===== config.mk =====
export PLATFORM = ihp-sg13g2
export DESIGN_NAME = uart_tx_arbiter
export DESIGN_NICKNAME = d
export VERILOG_FILES = /design/src/rtl/uart_pkg.sv /design/src/rtl/rr_picker.sv /design/src/rtl/uart_tx_arbiter.sv
export SDC_FILE = /design/constraint.sdc
export NUM_CORES = 1
export LEC_CHECK = 0
export BUFFER_PORTS_ARGS = -buffer_cell sg13g2_buf_2
export CAP_MARGIN = 40
export CORE_ASPECT_RATIO = 0.75
export CORE_MARGIN = 24
export CORE_UTILIZATION = 25
export DETAILED_ROUTE_END_ITERATION = 10
export SLEW_MARGIN = 20
export SYNTH_ARGS = -nofsm -noshare
export SYNTH_HDL_FRONTEND = slang
export SYNTH_HIERARCHICAL = 1
export SYNTH_SLANG_ARGS = --single-unit
export TNS_END_PERCENT = 30

===== constraint.sdc =====
create_clock -name clk -period 3.1 [get_ports clk]
set_input_delay 0.93 -clock clk [delete_from_list [all_inputs] [get_ports clk]]
set_output_delay 0.93 -clock clk [all_outputs]
set_load 0.02 [all_outputs]

===== src/rtl/uart_pkg.sv =====
// Shared definitions for the UART transmit path: arbiter state encoding,
// byte width, default timing constants and a modulo index helper.
package uart_pkg;

   typedef enum logic [1:0] {
      IDLE      = 2'd0,
      LAUNCH    = 2'd1,
      WAIT_DONE = 2'd2,
      GAP       = 2'd3
   } arb_state_e;

   localparam int BYTE_W             = 8;
   localparam int DEF_GAP_CYCLES     = 16;
   localparam int DEF_TIMEOUT_CYCLES = 100000;

   function automatic int wrap_idx(input int base, input int off, input int n);
      return (base + off) % n;
   endfunction

endpackage


===== src/rtl/rr_picker.sv =====
// Combinational round-robin selector: the first asserted request at or after
// rr_ptr_i (wrapping) wins.
module rr_picker
   import uart_pkg::*;
#(
   parameter int NUM_REQ = 4,
   parameter int IDX_W   = $clog2(NUM_REQ)
) (
   input  logic [NUM_REQ-1:0] req_i,
   input  logic [IDX_W-1:0]   rr_ptr_i,
   output logic [NUM_REQ-1:0] grant_o,
   output logic [IDX_W-1:0]   grant_idx_o,
   output logic               any_req_o
);

   // Scan from the lowest priority upward so the highest-priority hit is written last.
   always_comb begin
      grant_o     = '0;
      grant_idx_o = '0;
      any_req_o   = 1'b0;
      for (int k = NUM_REQ - 1; k >= 0; k--) begin
         grant_idx_o = req_i[wrap_idx(int'(rr_ptr_i), k, NUM_REQ)]
                       ? IDX_W'(wrap_idx(int'(rr_ptr_i), k, NUM_REQ)) : grant_idx_o;
         any_req_o   = any_req_o | req_i[wrap_idx(int'(rr_ptr_i), k, NUM_REQ)];
      end
      grant_o[grant_idx_o] = any_req_o;
   end

endmodule


===== src/rtl/uart_tx_arbiter.sv =====
// Shares one UART transmitter between NUM_REQ clients: round-robin grant,
// single-cycle launch, completion/watchdog wait and an inter-frame gap.
module uart_tx_arbiter
   import uart_pkg::*;
#(
   parameter int NUM_REQ        = 4,
   parameter int GAP_CYCLES     = DEF_GAP_CYCLES,
   parameter int TIMEOUT_CYCLES = DEF_TIMEOUT_CYCLES
) (
   input  logic                        clk,
   input  logic                        rst,
   input  logic [NUM_REQ-1:0]          req_valid_i,
   input  logic [BYTE_W*NUM_REQ-1:0]   req_data_i,
   output logic [NUM_REQ-1:0]          req_ready_o,
   output logic                        uart_start_o,
   output logic [BYTE_W-1:0]           uart_data_o,
   input  logic                        uart_busy_i,
   input  logic                        uart_done_i,
   output logic [$clog2(NUM_REQ)-1:0]  grant_id_o,
   output logic                        busy_o,
   output logic                        timeout_err_o
);

   localparam int IDX_W = $clog2(NUM_REQ);
   localparam int WD_W  = (TIMEOUT_CYCLES > 1) ? $clog2(TIMEOUT_CYCLES) : 1;
   localparam int GAP_W = (GAP_CYCLES > 0) ? $clog2(GAP_CYCLES + 1) : 1;
   localparam logic [WD_W-1:0]  WD_LAST  = WD_W'(TIMEOUT_CYCLES - 1);
   localparam logic [GAP_W-1:0] GAP_LAST = GAP_W'((GAP_CYCLES > 0) ? GAP_CYCLES - 1 : 0);
   localparam arb_state_e AFTER_FRAME    = (GAP_CYCLES > 0) ? GAP : IDLE;

   arb_state_e         state_q, state_d;
   logic [IDX_W-1:0]   rr_ptr_q, rr_ptr_d;
   logic [BYTE_W-1:0]  uart_data_q, uart_data_d;
   logic [IDX_W-1:0]   grant_id_q, grant_id_d;
   logic               uart_start_q, uart_start_d;
   logic [WD_W-1:0]    wd_q, wd_d;
   logic [GAP_W-1:0]   gap_q, gap_d;

   logic [NUM_REQ-1:0] grant_s;
   logic [IDX_W-1:0]   pick_idx_s;
   logic               any_req_s;
   logic [NUM_REQ-1:0] ready_s;
   logic               timeout_s;
   logic [WD_W-1:0]    wd_inc_s;
   logic [GAP_W-1:0]   gap_inc_s;

   rr_picker #(
      .NUM_REQ (NUM_REQ),
      .IDX_W   (IDX_W)
   ) u_picker (
      .req_i       (req_valid_i),
      .rr_ptr_i    (rr_ptr_q),
      .grant_o     (grant_s),
      .grant_idx_o (pick_idx_s),
      .any_req_o   (any_req_s)
   );

   assign wd_inc_s  = (wd_q == WD_LAST) ? wd_q : wd_q + WD_W'(1);
   assign gap_inc_s = (gap_q == GAP_LAST) ? gap_q : gap_q + GAP_W'(1);

   // Next-state, grant and watchdog/gap counter logic.
   always_comb begin
      state_d      = state_q;
      rr_ptr_d     = rr_ptr_q;
      uart_data_d  = uart_data_q;
      grant_id_d   = grant_id_q;
      uart_start_d = 1'b0;
      wd_d         = wd_q;
      gap_d        = '0;
      ready_s      = '0;
      timeout_s    = 1'b0;
      case (state_q)
         IDLE: begin
            wd_d = '0;
            if (any_req_s) begin
               ready_s      = grant_s;
               uart_data_d  = req_data_i[int'(pick_idx_s)*BYTE_W +: BYTE_W];
               grant_id_d   = pick_idx_s;
               rr_ptr_d     = (int'(pick_idx_s) == NUM_REQ - 1) ? '0 : pick_idx_s + IDX_W'(1);
               uart_start_d = ~uart_busy_i;
               state_d      = LAUNCH;
            end else begin
               state_d = IDLE;
            end
         end
         // uart_start_q high marks the launch cycle; until then we hold off on uart_busy.
         LAUNCH: begin
            if (uart_start_q) begin
               wd_d    = '0;
               state_d = WAIT_DONE;
            end else if (!uart_busy_i) begin
               uart_start_d = 1'b1;
               wd_d         = wd_inc_s;
            end else if (wd_q == WD_LAST) begin
               timeout_s = 1'b1;
               state_d   = AFTER_FRAME;
            end else begin
               wd_d = wd_inc_s;
            end
         end
         WAIT_DONE: begin
            if (uart_done_i) begin
               state_d = AFTER_FRAME;
            end else if (wd_q == WD_LAST) begin
               timeout_s = 1'b1;
               state_d   = AFTER_FRAME;
            end else begin
               wd_d = wd_inc_s;
            end
         end
         GAP: begin
            if (gap_q == GAP_LAST) begin
               state_d = IDLE;
            end else begin
               gap_d = gap_inc_s;
            end
         end
         default: begin
            state_d = IDLE;
         end
      endcase
   end

   // State and datapath registers.
   always_ff @(posedge clk) begin
      if (rst) begin
         state_q      <= IDLE;
         rr_ptr_q     <= '0;
         uart_data_q  <= 8'h00;
         grant_id_q   <= '0;
         uart_start_q <= 1'b0;
         wd_q         <= '0;
         gap_q        <= '0;
      end else begin
         state_q      <= state_d;
         rr_ptr_q     <= rr_ptr_d;
         uart_data_q  <= uart_data_d;
         grant_id_q   <= grant_id_d;
         uart_start_q <= uart_start_d;
         wd_q         <= wd_d;
         gap_q        <= gap_d;
      end
   end

   // No byte is accepted during the reset cycle, since it would be dropped.
   assign req_ready_o   = rst ? '0 : ready_s;
   assign timeout_err_o = rst ? 1'b0 : timeout_s;
   assign uart_start_o  = uart_start_q;
   assign uart_data_o   = uart_data_q;
   assign grant_id_o    = grant_id_q;
   assign busy_o        = (state_q != IDLE);

endmodule


== Word level (Yosys, flattened, before mapping) ==
Cells that the tools add are included.
Operators by class
  $add $sub $neg: 6
  muxes and demuxes: 44
  eq/ne operators: 9
  shift operators: 1
  bitwise gates (word level): 9
  $lt $le $gt $ge: 6
  reductions and logical operators: 11
Operator list (number)
  $mux W17: 5
  $pmux W17 S3: 1
  $shiftx A32 B6 Y8: 1
  $mux W2: 10
  $add A17 B1 Y17 const B: 1
  $eq A17 B17 Y1 const B: 1
  $mux W1: 17
  $lt A3 B4 Y1 const B: 3
  $mux W4: 3
  $bmux W1 S2: 4
  $pmux W2 S4: 1
  $lt A2 B3 Y1 const B: 2
  $reduce_and A2 Y1: 3
  $reduce_or A2 Y1: 3
  $add A5 B1 Y5 const B: 1
  $eq A5 B4 Y1 const B: 1
  $add A2 B1 Y2 const B: 2
  $add A2 B2 Y2 const B: 2
  $and A4 B4 Y4: 1
  $eq A2 B1 Y1 const B: 2
  $eq A2 B2 Y1 const B: 2
  $ne A2 B2 Y1 const B: 2
  $pmux W1 S2: 2
  $and A1 B1 Y1 const A: 3
  10 further kinds: 13
Word-level totals
  bits in registers: 37
  output and inout bits: 17
  word-level logic and storage cells: 93
  input port bits: 40

== Longest topological paths before layout ==
Gate-level depths: netlist of run 1.
  depth in word-level cells: 18
  mapped depth: 8
  gate-level depth less buffers: 6

== Modules after synthesis ==
Netlist of run 1, hierarchy kept.
By module, submodules not included
  uart_tx_arbiter: times used 1, seq. area each 1812.6 um2, area an instance 3824.7 um2, cells an instance 235
  rr_picker: times used 1, seq. area each 0.0 um2, area an instance 337.5 um2, cells an instance 32

== Worst setup path after synthesis of run 1 ==
No wires, ideal clock.
  path type: input to output
  start: input port req_valid_i[2]
  end: output port req_ready_o[0]
  arrival: 1.435 ns
  path buffers: 0
  required time: 2.170 ns
  setup slack: 0.735 ns
  stages: 5
  cells stage by stage: nor2_1 -> nand3_1 -> nand2_1 -> nor2_1 -> and2_1
Between the ends
  elaborated cells on any way between the ends: 27
  classes of those cells: order compare: 2; mux: 20; bitwise: 4; reduce/logical: 1
RTL lines
  from (decl): line uart_tx_arbiter.sv:12  | input logic [NUM_REQ-1:0] req_valid_i,
  $bmux W1 S2: line rr_picker.sv:24  | any_req_o = any_req_o | req_i[wrap_idx(int'(rr_ptr_i), k, NUM_REQ)];
  $mux W1 (implied by the code) (2 in a row): line rr_picker.sv:24
  $or A1 B1 Y1 (2 in a row): line rr_picker.sv:24
  $or A1 B1 Y1 (*): line rr_picker.sv:24
  via any_req_s: line uart_tx_arbiter.sv:41  | logic any_req_s;
  $and A4 B4 Y4 (no source line)
  $mux W4 (*): line uart_tx_arbiter.sv:75  | if (any_req_s) begin
  $mux W4 (*): line uart_tx_arbiter.sv:72  | case (state_q)
  $mux W4 (*): line uart_tx_arbiter.sv:146  | assign req_ready_o = rst ? '0 : ready_s;
  to (decl): line uart_tx_arbiter.sv:14  | output logic [NUM_REQ-1:0] req_ready_o,
The timed path passes the listed nets; every way through them passes the cells marked *. The select of a mux whose other input is x is not followed.

== Worst setup path after layout of run 1 ==
  start: input port req_valid_i[3]
  end: output port req_ready_o[3]
Same word-level chain as after synthesis.

==> results of run 1 <==
## flip-flops by register name, summed over array words and instances (netlist names)
| name | count |
|---|---|
| wd_q | 17 |
| rr_ptr_q | 2 |
| uart_data_o | 8 |
| state_q | 2 |
| gap_q | 5 |
| grant_id_o | 2 |
| uart_start_o | 1 |
## metrics by stage
| stage | cells | hold slack [ps] | instance area [sq um] |
|---|---|---|---|
| after global placement | 361 | 278 | 4910 |
| after CTS | 373 | 287 | 5140 |
| after detailed placement | 361 | 280 | 4910 |
| final | 373 | 287 | 5140 |
| after global routing | 373 | 294 | 5140 |
| after floorplan | 303 | 267 | 4420 |
## worst max-delay path, cell delays in order
cell     delay (ps)
buf_2            90
nor2_1          130
nand3_1         160
nand2_1         150
nor2_1          110
and2_1          100
buf_2           100
## logic make-up after synthesis
| group | count (synthesis) | synth area share [%] |
|---|---|---|
| buf+inv | 25 | 4.58 |
| compound gates | 60 | 14.1 |
| simple gates | 124 | 25.9 |
| xor+xnor | 10 | 3.49 |
| mux | 10 | 8.20 |
| flops | 37 | 43.5 |
| other cells | 1 | 0.174 |
## power by group through the flow
| stage | logic [mW] | clock network [mW] | registers (mW) |
|---|---|---|---|
| after detailed placement | 0.199 | 0 | 0.700 |
| after global placement | 0.194 | 0 | 0.700 |
| after global routing | 0.222 | 0.376 | 0.697 |
| final | 0.198 | 0.347 | 0.695 |
| after floorplan | 0.136 | 0 | 0.707 |
| after CTS | 0.199 | 0.357 | 0.695 |
## cells in the mapped netlist, drive strengths merged
master | number | area [sq um]
nor4 | 6 | 76.2
dfrbpq | 37 | 1810
or3 | 3 | 38.1
or2 | 3 | 27.2
a21o | 4 | 50.8
nor2b | 5 | 45.4
tiehi | 1 | 7.26
nand2b | 2 | 18.1
a221oi | 3 | 43.5
a22oi | 1 | 10.8
nand3 | 11 | 99.8
and3 | 3 | 38.1
mux4 | 8 | 305
mux2 | 2 | 36.3
a21oi | 30 | 283
nand4 | 9 | 98.0
buf | 9 | 103
nor2 | 36 | 269
and2 | 8 | 72.6
and4 | 2 | 29.0
nand2 | 33 | 240
xnor2 | 3 | 43.5
inv | 16 | 87.1
xor2 | 7 | 102
o21ai | 22 | 200
nor3 | 3 | 27.2
## routing by layer
layer / global-route usage, % / vias up / routed length, um
Metal3: 6.40 / 31 / 3830
Metal2: 9.54 / 940 / 4870
Metal5: 0 / - / 0
Metal4: 0.0836 / 0 / 155
Metal1: - / 1149 / -
## how the worst max path moves through the flow
stage | startpoint | endpoint | slack, ps | cells past startpoint
6_report | req_valid_i[3] | req_ready_o[3] | 390 | 7
5_1_grt | req_valid_i[3] | req_ready_o[0] | 250 | 7
4_1_cts | req_valid_i[3] | req_ready_o[0] | 400 | 7
3_5_place_dp | req_valid_i[3] | req_ready_o[0] | 400 | 7
3_3_place_gp | req_valid_i[3] | req_ready_o[3] | 440 | 7
2_1_floorplan | req_valid_i[2] | req_ready_o[0] | 740 | 5
## final cells by class
| cell class | count | area (sq um) | share of cell area (%) |
|---|---|---|---|
| Inverter | 16 | 87.1 | 1.69 |
| Clock inverter | 3 | 16.3 | 0.318 |
| Multi-Input combinational cell | 204 | 2150 | 41.9 |
| Timing Repair Buffer | 67 | 590 | 11.5 |
| Sequential cell | 37 | 1810 | 35.3 |
| Clock buffer | 9 | 212 | 4.13 |
| Tie cell | 37 | 269 | 5.23 |
==> impl_metrics.json, run 1 <==
{
  "nFillCells": 1054,
  "core_area_sq_um": 15700,
  "setup_violations": 0,
  "status": "finished, final reports clean",
  "ys.warnings.count": 4,
  "final_max_slew_viol_count": 0,
  "reg2reg_slack_ps": 1380,
  "cp.arrival_ps": 1780,
  "wl_mm": 8.86,
  "hold_class": "reg2reg",
  "p_switching_mw": 0.248,
  "path_max_fanout": 7,
  "rr_worst_depth": 7,
  "worst_pin_slew_ps": 420,
  "fin_crit_ps": 2710,
  "clkTransAtPathRegs_ps": 30,
  "die_w_um": 197,
  "synth-seq-cells": 37,
  "yosysUniqueCellTypes": 30,
  "min_from": "gap_q[4]",
  "nWellTaps": 0,
  "irDropWorstVdd_mv": 1.05,
  "final_common_cell": "buf_2",
  "drt_iter0_markers": 139,
  "cts_tree": "done",
  "place_worst_setup_slack_ps": 399,
  "drive_above_1_share_pct": 19.0,
  "holdBufCountCts": 0,
  "cts_root_buf": "buf_8",
  "area_growth_pct": 23.5,
  "layout_common_cells": "buf_2 (57), dfrbpq_1 (37), tiehi (37)",
  "critPathLaunchType": "primary input",
  "grt_max_degree": 9,
  "die_height_um": 160,
  "fin_crit_sh_pct": 87.4,
  "worst_clock_skew_ps": 3.61,
  "yosysSeqAreaShare_pct": 43.5,
  "swShare_pct": 20.0,
  "rsz0062_at_grt": "false",
  "cts-htree-levels": 3,
  "std_cell_rows": 28,
  "p_per_area_nw_per_um2": 241,
  "grt_pass1_wl_mm": 14.3,
  "drv_fanout": 0,
  "sequentialPowerShare_pct": 56.1,
  "ioPinCount": 57,
  "fin_ws_ps": 392,
  "syn_inst": 267,
  "post-cts-setup-buffers": 0,
  "cts.sinks": 37,
  "maxSlewHeadroom_pct": 83.2,
  "start_util_pct": 26.4,
  "wire_per_inst_um": 23.7,
  "finalPower_mw": 1.24,
  "min_to": "gap_q[4]",
  "io_buffers": 56,
  "ant_nets": 0,
  "final_util_pct": 32.6,
  "rr_startpoint": "rr_ptr_q[1]",
  "routed_via_density": 5.68,
  "path_class": "in2out",
  "cts_inserted_buffers": 9,
  "clk_path_buf_depth": 2,
  "comb_power_share_pct": 16.0,
  "worstHoldPathCells": 1,
  "gr-total-overflow": 0,
  "maxCapViolCount": 0,
  "vias": 2120,
  "crit_required_ps": 2170,
  "end_kind": "output port",
  "cts_resized": 0,
  "first_global_vias": 2307,
  "antennaDiodeCount": 0,
  "clkPwrFrac_pct": 28.0,
  "grt_usage_pct": 3.92,
  "hpwl_mm": 7.21,
  "fin_setup_tns_ps": 0,
  "finalNetCount": 412,
  "netlist_area_sq_um": 4160,
  "antenna_found_initial": 0,
  "drt-pass1-iter-count": 4,
  "insertion_delay_ps": 170,
  "hold_violations": 0,
  "drcViolationCount": 0,
  "fmax_ghz": 0.369,
  "leakage_nw": 681,
  "r2r-end": "uart_data_o[6]",
  "dieArea_sq_um": 31500,
  "internal_power_mw": 0.991,
  "place_congestion": 0.488,
  "syn_avg_cell_area_sq_um": 15.6
}
Note: power is estimated with default switching activity, not from simulation.
==> inputs of run 2 (changes only) <==
--- a/config.mk
+++ b/config.mk
@@ -5,6 +5,7 @@
 export SDC_FILE = /design/constraint.sdc
 export NUM_CORES = 1
 export LEC_CHECK = 0
+export ABC_AREA = 1
 export BUFFER_PORTS_ARGS = -buffer_cell sg13g2_buf_2
 export CAP_MARGIN = 40
 export CORE_ASPECT_RATIO = 0.75
==> impl_metrics.json, run 2 <==
{
  "p_switching_mw": 0.594,
  "fin_setup_tns_ps": 0,
  "finalNetCount": 465,
  "rr_worst_depth": 14,
  "hpwl_mm": 7.65,
  "final_common_cell": "buf_2",
  "antennaDiodeCount": 0,
  "maxSlewHeadroom_pct": 87.4,
  "gr-total-overflow": 0,
  "drive_above_1_share_pct": 20.2,
  "irDropWorstVdd_mv": 4.80,
  "grt_pass1_wl_mm": 14.5,
  "ys.warnings.count": 4,
  "crit_required_ps": 2170,
  "end_kind": "output port",
  "synth_top_area_share_pct": 42.1,
  "insertion_delay_ps": 170,
  "fin_crit_ps": 2760,
  "ys_top_cells_by_area": "dfrbpq_1 (42%), a21oi_1 (8.0%), nand2_1 (7.1%)",
  "die_w_um": 200,
  "yosysUniqueCellTypes": 28,
  "std_cell_rows": 29,
  "cp.depth": 10,
  "synth_flop_cell": "dfrbpq_1",
  "drt_iter0_markers": 91,
  "yosysMostFrequentCell": "inv_1",
  "status": "finished, final reports clean",
  "path_cells": "buf_2, nor2_2, nor2_1, nor2_1, inv_1, nand3_1, nand2_2, nor2_2, and3_1, buf_2",
  "path_class": "in2out",
  "ioPinCount": 57,
  "layout_common_cells": "buf_2 (56), inv_1 (46), nand2_1 (42)",
  "rsz0062_at_grt": "false",
  "drt-pass1-iter-count": 4,
  "place_inst": 414,
  "cts.sinks": 37,
  "path_delay_family": "simple AND/OR/NAND/NOR gates",
  "fin_cells": 426,
  "syn_inst": 318,
  "worst_pin_slew_ps": 315,
  "area_growth_pct": 23.0,
  "die_height_um": 162,
  "path_buf_inv": 3,
  "max_stage_delay_ps": 150,
  "grt_usage_pct": 3.91,
  "final_max_slew_viol_count": 0,
  "maxCapViolCount": 0,
  "worstHoldPathCells": 1,
  "nWellTaps": 0,
  "clkPwrFrac_pct": 18.8,
  "largest_reg_flops": 17,
  "grt_max_degree": 9,
  "wl_mm": 9.09,
  "syn_avg_cell_area_sq_um": 13.5,
  "reg2reg_slack_ps": 1180,
  "critPathSlowestCell": "nand2_2",
  "internal_power_mw": 1.24,
  "fmax_ghz": 0.362,
  "leakage_nw": 723,
  "seq_area_sq_um": 1810,
  "start_util_pct": 26.0,
  "drv_fanout": 0,
  "clk_path_buf_depth": 2,
  "io_buffers": 56,
  "post-cts-setup-buffers": 0,
  "comb_power_share_pct": 37.8,
  "drcViolationCount": 0,
  "vias": 2306,
  "yosysSeqAreaShare_pct": 42.1,
  "holdBufCountCts": 0,
  "multi_input_area_sq_um": 2120,
  "cp.arrival_ps": 1830,
  "ant_nets": 0,
  "cts-htree-levels": 3,
  "worst_clock_skew_ps": 1.88,
  "first_global_vias": 2328,
  "core_area_sq_um": 16600,
  "wire_per_inst_um": 21.3,
  "synth-seq-cells": 37,
  "synth_common_cells": "inv_1 (43), nand2_1 (42), a21oi_1 (38), dfrbpq_1 (37), nor2_1 (31)",
  "critPathLaunchType": "primary input",
  "hold_class": "reg2reg",
  "dieArea_sq_um": 32300,
  "p_per_area_nw_per_um2": 346,
  "hold_violations": 0,
  "cts_tree": "done",
  "swShare_pct": 32.4,
  "finalPower_mw": 1.83,
  "path_max_fanout": 8,
  "largest-register": "wd_q",
  "cts_resized": 0,
  "sequentialPowerShare_pct": 43.3,
  "antenna_found_initial": 0,
  "nFillCells": 1117,
  "fin_crit_sh_pct": 89.1,
  "setup_violations": 0,
  "hold_slack_ps": 265,
  "place_congestion": 0.531,
  "routed_via_density": 5.41,
  "yosys.area.top_type": "dfrbpq_1",
  "clkTransAtPathRegs_ps": 30,
  "cts_inserted_buffers": 9,
  "cts_root_buf": "buf_8",
  "netlist_area_sq_um": 4310
}
## run 2: cell types whose count changed in the layout (fill, tap and decap cells not counted), moves of 7 or more
cell	previous run	this run
inv_1	19	46
a21oi_1	28	38
nor3_1	3	13
a22oi_1	1	10
nand2_1	33	42
mux4_1	8	0
nand2b_1	2	10
nand2_2	0	7
## run 2: final timing paths
| check | end | start |
|---|---|---|
| worst max-delay path | req_ready_o[0] | req_valid_i[0] |
| worst min-delay path | gap_q[0] | gap_q[0] |
| worst max register to register | uart_data_o[3] | rr_ptr_q[0] |
| worst min register to register | gap_q[0] | gap_q[0] |
## run 2: per-layer routing
layer   GRT usage, %  wire, um
Metal2          10.1      5160
Metal3          5.98      3770
Metal4             0       152
Metal5             0         0
## run 2: final cells by class
cell class / instances / share of cell area [%]
Tie cell: 37 / 5.07
Sequential cell: 37 / 34.2
Inverter: 45 / 4.76
Timing Repair Buffer: 71 / 11.6
Multi-Input combinational cell: 224 / 40.0
Clock buffer: 9 / 4.01
Clock inverter: 3 / 0.308
## run 2: power groups by stage
| stage | Clock (mW) | Sequential, mW | Combinational (mW) |
|---|---|---|---|
| 2_1_floorplan | 0 | 0.818 | 0.495 |
| 3_3_place_gp | 0 | 0.796 | 0.687 |
| 3_5_place_dp | 0 | 0.799 | 0.699 |
| 4_1_cts | 0.357 | 0.794 | 0.702 |
| 5_1_grt | 0.378 | 0.800 | 0.792 |
| 6_report | 0.345 | 0.793 | 0.693 |
## run 2: logic make-up after synthesis
group	synth area share (%)
AOI/OAI and AO/OA	16.0
xor gates and xnor gates	1.01
buffers and inverters	8.59
DFF	42.1
muxes	3.37
other	0.169
and+or+nand+nor	28.7
## run 2: metrics by stage
step / util [%] / cell area [sq um] / setup WS [ps]
after global routing: 32.0 / 5300 / 216
after detailed placement: 30.6 / 5070 / 338
after global placement: 30.6 / 5070 / 382
after CTS: 32.0 / 5300 / 336
final: 32.0 / 5300 / 339
after floorplan: - / 4570 / 512
==> inputs of run 3 (changes only) <==
==> constraint.sdc (replaced) <==
create_clock -name clk -period 3 [get_ports clk]
set_input_delay 0.9 -clock clk [delete_from_list [all_inputs] [get_ports clk]]
set_output_delay 0.9 -clock clk [all_outputs]
set_load 0.02 [all_outputs]
==> impl_metrics.json, run 3 (synthesis gave the netlist of run 2 again) <==
{
  "first_global_vias": 2409,
  "post-cts-setup-buffers": 0,
  "grt_use_metal3_pct": 6.03,
  "critPathSlowestCell": "nand2_2",
  "irDropWorstVdd_mv": 4.37,
  "drv_fanout": 0,
  "std_cell_rows": 29,
  "fmax_ghz": 0.365,
  "grt_util_metal2_pct": 10.1,
  "comb_power_share_pct": 38.1,
  "vias": 2265,
  "ant_nets": 0,
  "rsz0062_at_grt": "false",
  "drive_above_1_share_pct": 20.2,
  "finalPower_mw": 1.89,
  "cp.arrival_ps": 1840,
  "finalNetCount": 465,
  "core_area_sq_um": 16600,
  "top_usage_layer": "Metal2",
  "reg2reg_slack_ps": 1050,
  "antennaDiodeCount": 0,
  "cts-htree-levels": 3,
  "drt-pass1-iter-count": 4,
  "cts_root_buf": "buf_8",
  "largest-register": "wd_q",
  "hpwl_mm": 7.68,
  "die_height_um": 162,
  "metal4_usage_pct": 0,
  "grt_max_degree": 9,
  "worst_clock_skew_ps": 1.35,
  "maxCapViolCount": 0,
  "ioPinCount": 57,
  "holdBufCountCts": 0,
  "clkTransAtPathRegs_ps": 30,
  "final_common_cell": "buf_2",
  "rr_startpoint": "rr_ptr_q[0]",
  "setup.worst_path.start": "req_valid_i[2]",
  "area_growth_pct": 23.0,
  "maxSlewHeadroom_pct": 87.7,
  "internal_power_mw": 1.28,
  "path_cells": "buf_2, nand2_1, nand2_2, nand2_1, nand2_1, nand2_2, nand3_1, nand2_2, nor2_2, and3_1, buf_2",
  "swShare_pct": 32.4,
  "fin_setup_tns_ps": 0,
  "insertion_delay_ps": 170,
  "crit_end": "req_ready_o[0]",
  "drcViolationCount": 0,
  "clkPwrFrac_pct": 18.6,
  "wire_per_inst_um": 21.3,
  "largest_reg_flops": 17,
  "grt_usage_pct": 3.93,
  "cts.sinks": 37,
  "r2r-end": "uart_data_o[3]",
  "antenna_found_initial": 0,
  "leakage_nw": 725,
  "nWellTaps": 0,
  "status": "finished, final reports clean",
  "wl_mm": 9.06,
  "die_w_um": 200,
  "path_class": "in2out",
  "setup_violations": 0,
  "path_max_fanout": 8,
  "max_stage_delay_ps": 160,
  "routed_via_density": 5.32,
  "p_per_area_nw_per_um2": 357,
  "fin_crit_ps": 2740,
  "final_max_slew_viol_count": 0,
  "hold_violations": 0,
  "io_buffers": 56,
  "worst_pin_slew_ps": 307,
  "dieArea_sq_um": 32300,
  "place_congestion": 0.529,
  "grt_pass1_wl_mm": 14.6,
  "rr_worst_depth": 14,
  "cts_resized": 0,
  "p_switching_mw": 0.613,
  "cts_inserted_buffers": 9,
  "end_kind": "output port",
  "drt_iter0_markers": 77,
  "clk_path_buf_depth": 2,
  "crit_required_ps": 2100,
  "sequentialPowerShare_pct": 43.2,
  "gr-total-overflow": 0,
  "critPathLaunchType": "primary input",
  "fin_crit_sh_pct": 91.3,
  "layout_common_cells": "buf_2 (56), inv_1 (46), nand2_1 (42)",
  "hold_class": "reg2reg",
  "cts_tree": "done",
  "start_util_pct": 26.0
}
-- run 3: power by group through the flow --
stage,Sequential [mW],Combinational (mW),Clock [mW]
after floorplan,0.845,0.511,0
after global placement,0.822,0.711,0
after detailed placement,0.824,0.729,0
after CTS,0.819,0.731,0.363
after global routing,0.826,0.818,0.384
final,0.818,0.721,0.353
-- run 3: how the worst min path moves through the flow --
stage | from | endpoint | slack [ps] | cells past startpoint
final | gap_q[0] | gap_q[0] | 270 | 1
after global routing | gap_q[0] | gap_q[0] | 300 | 1
after CTS | gap_q[0] | gap_q[0] | 270 | 1
after detailed placement | gap_q[0] | gap_q[0] | 260 | 1
after global placement | gap_q[0] | gap_q[0] | 260 | 1
after floorplan | gap_q[0] | gap_q[0] | 250 | 1
-- run 3: worst max-delay path, delay by kind of cell --
kind	cells	cell delay (ps)
AND/OR/NAND/NOR	9	770
buffers and inverters	2	170
-- run 3: layout make-up --
class | count | area [sq um]
inverters | 45 | 252
flip-flops and latches | 37 | 1810
clock inverters | 3 | 16.3
fillers | 1120 | 11300
multi-input cells | 224 | 2120
clock buffers | 9 | 212
repair buffers | 71 | 617
tie cells | 37 | 269
-- run 3: metal layers --
metal   part of all wire [%]  vias to the layer above  routed length, um
Metal2                    58                      975               5230
Metal5                     0                        -                  0
Metal1                     -                     1265                  -
Metal4                   1.2                        0                105
Metal3                    41                       25               3720
-- run 3: per-stage QoR --
stage               instances  worst slack (ps)  hold slack [ps]  instance area, sq um  utilization (%)
global route              426               164              295                  5300             32.0
detailed placement        414               266              265                  5070             30.6
floorplan                 354               472              246                  4570                -
global placement          414               341              260                  5070             30.6
finish                    426               262              268                  5300             32.0
CTS                       426               265              272                  5300             32.0
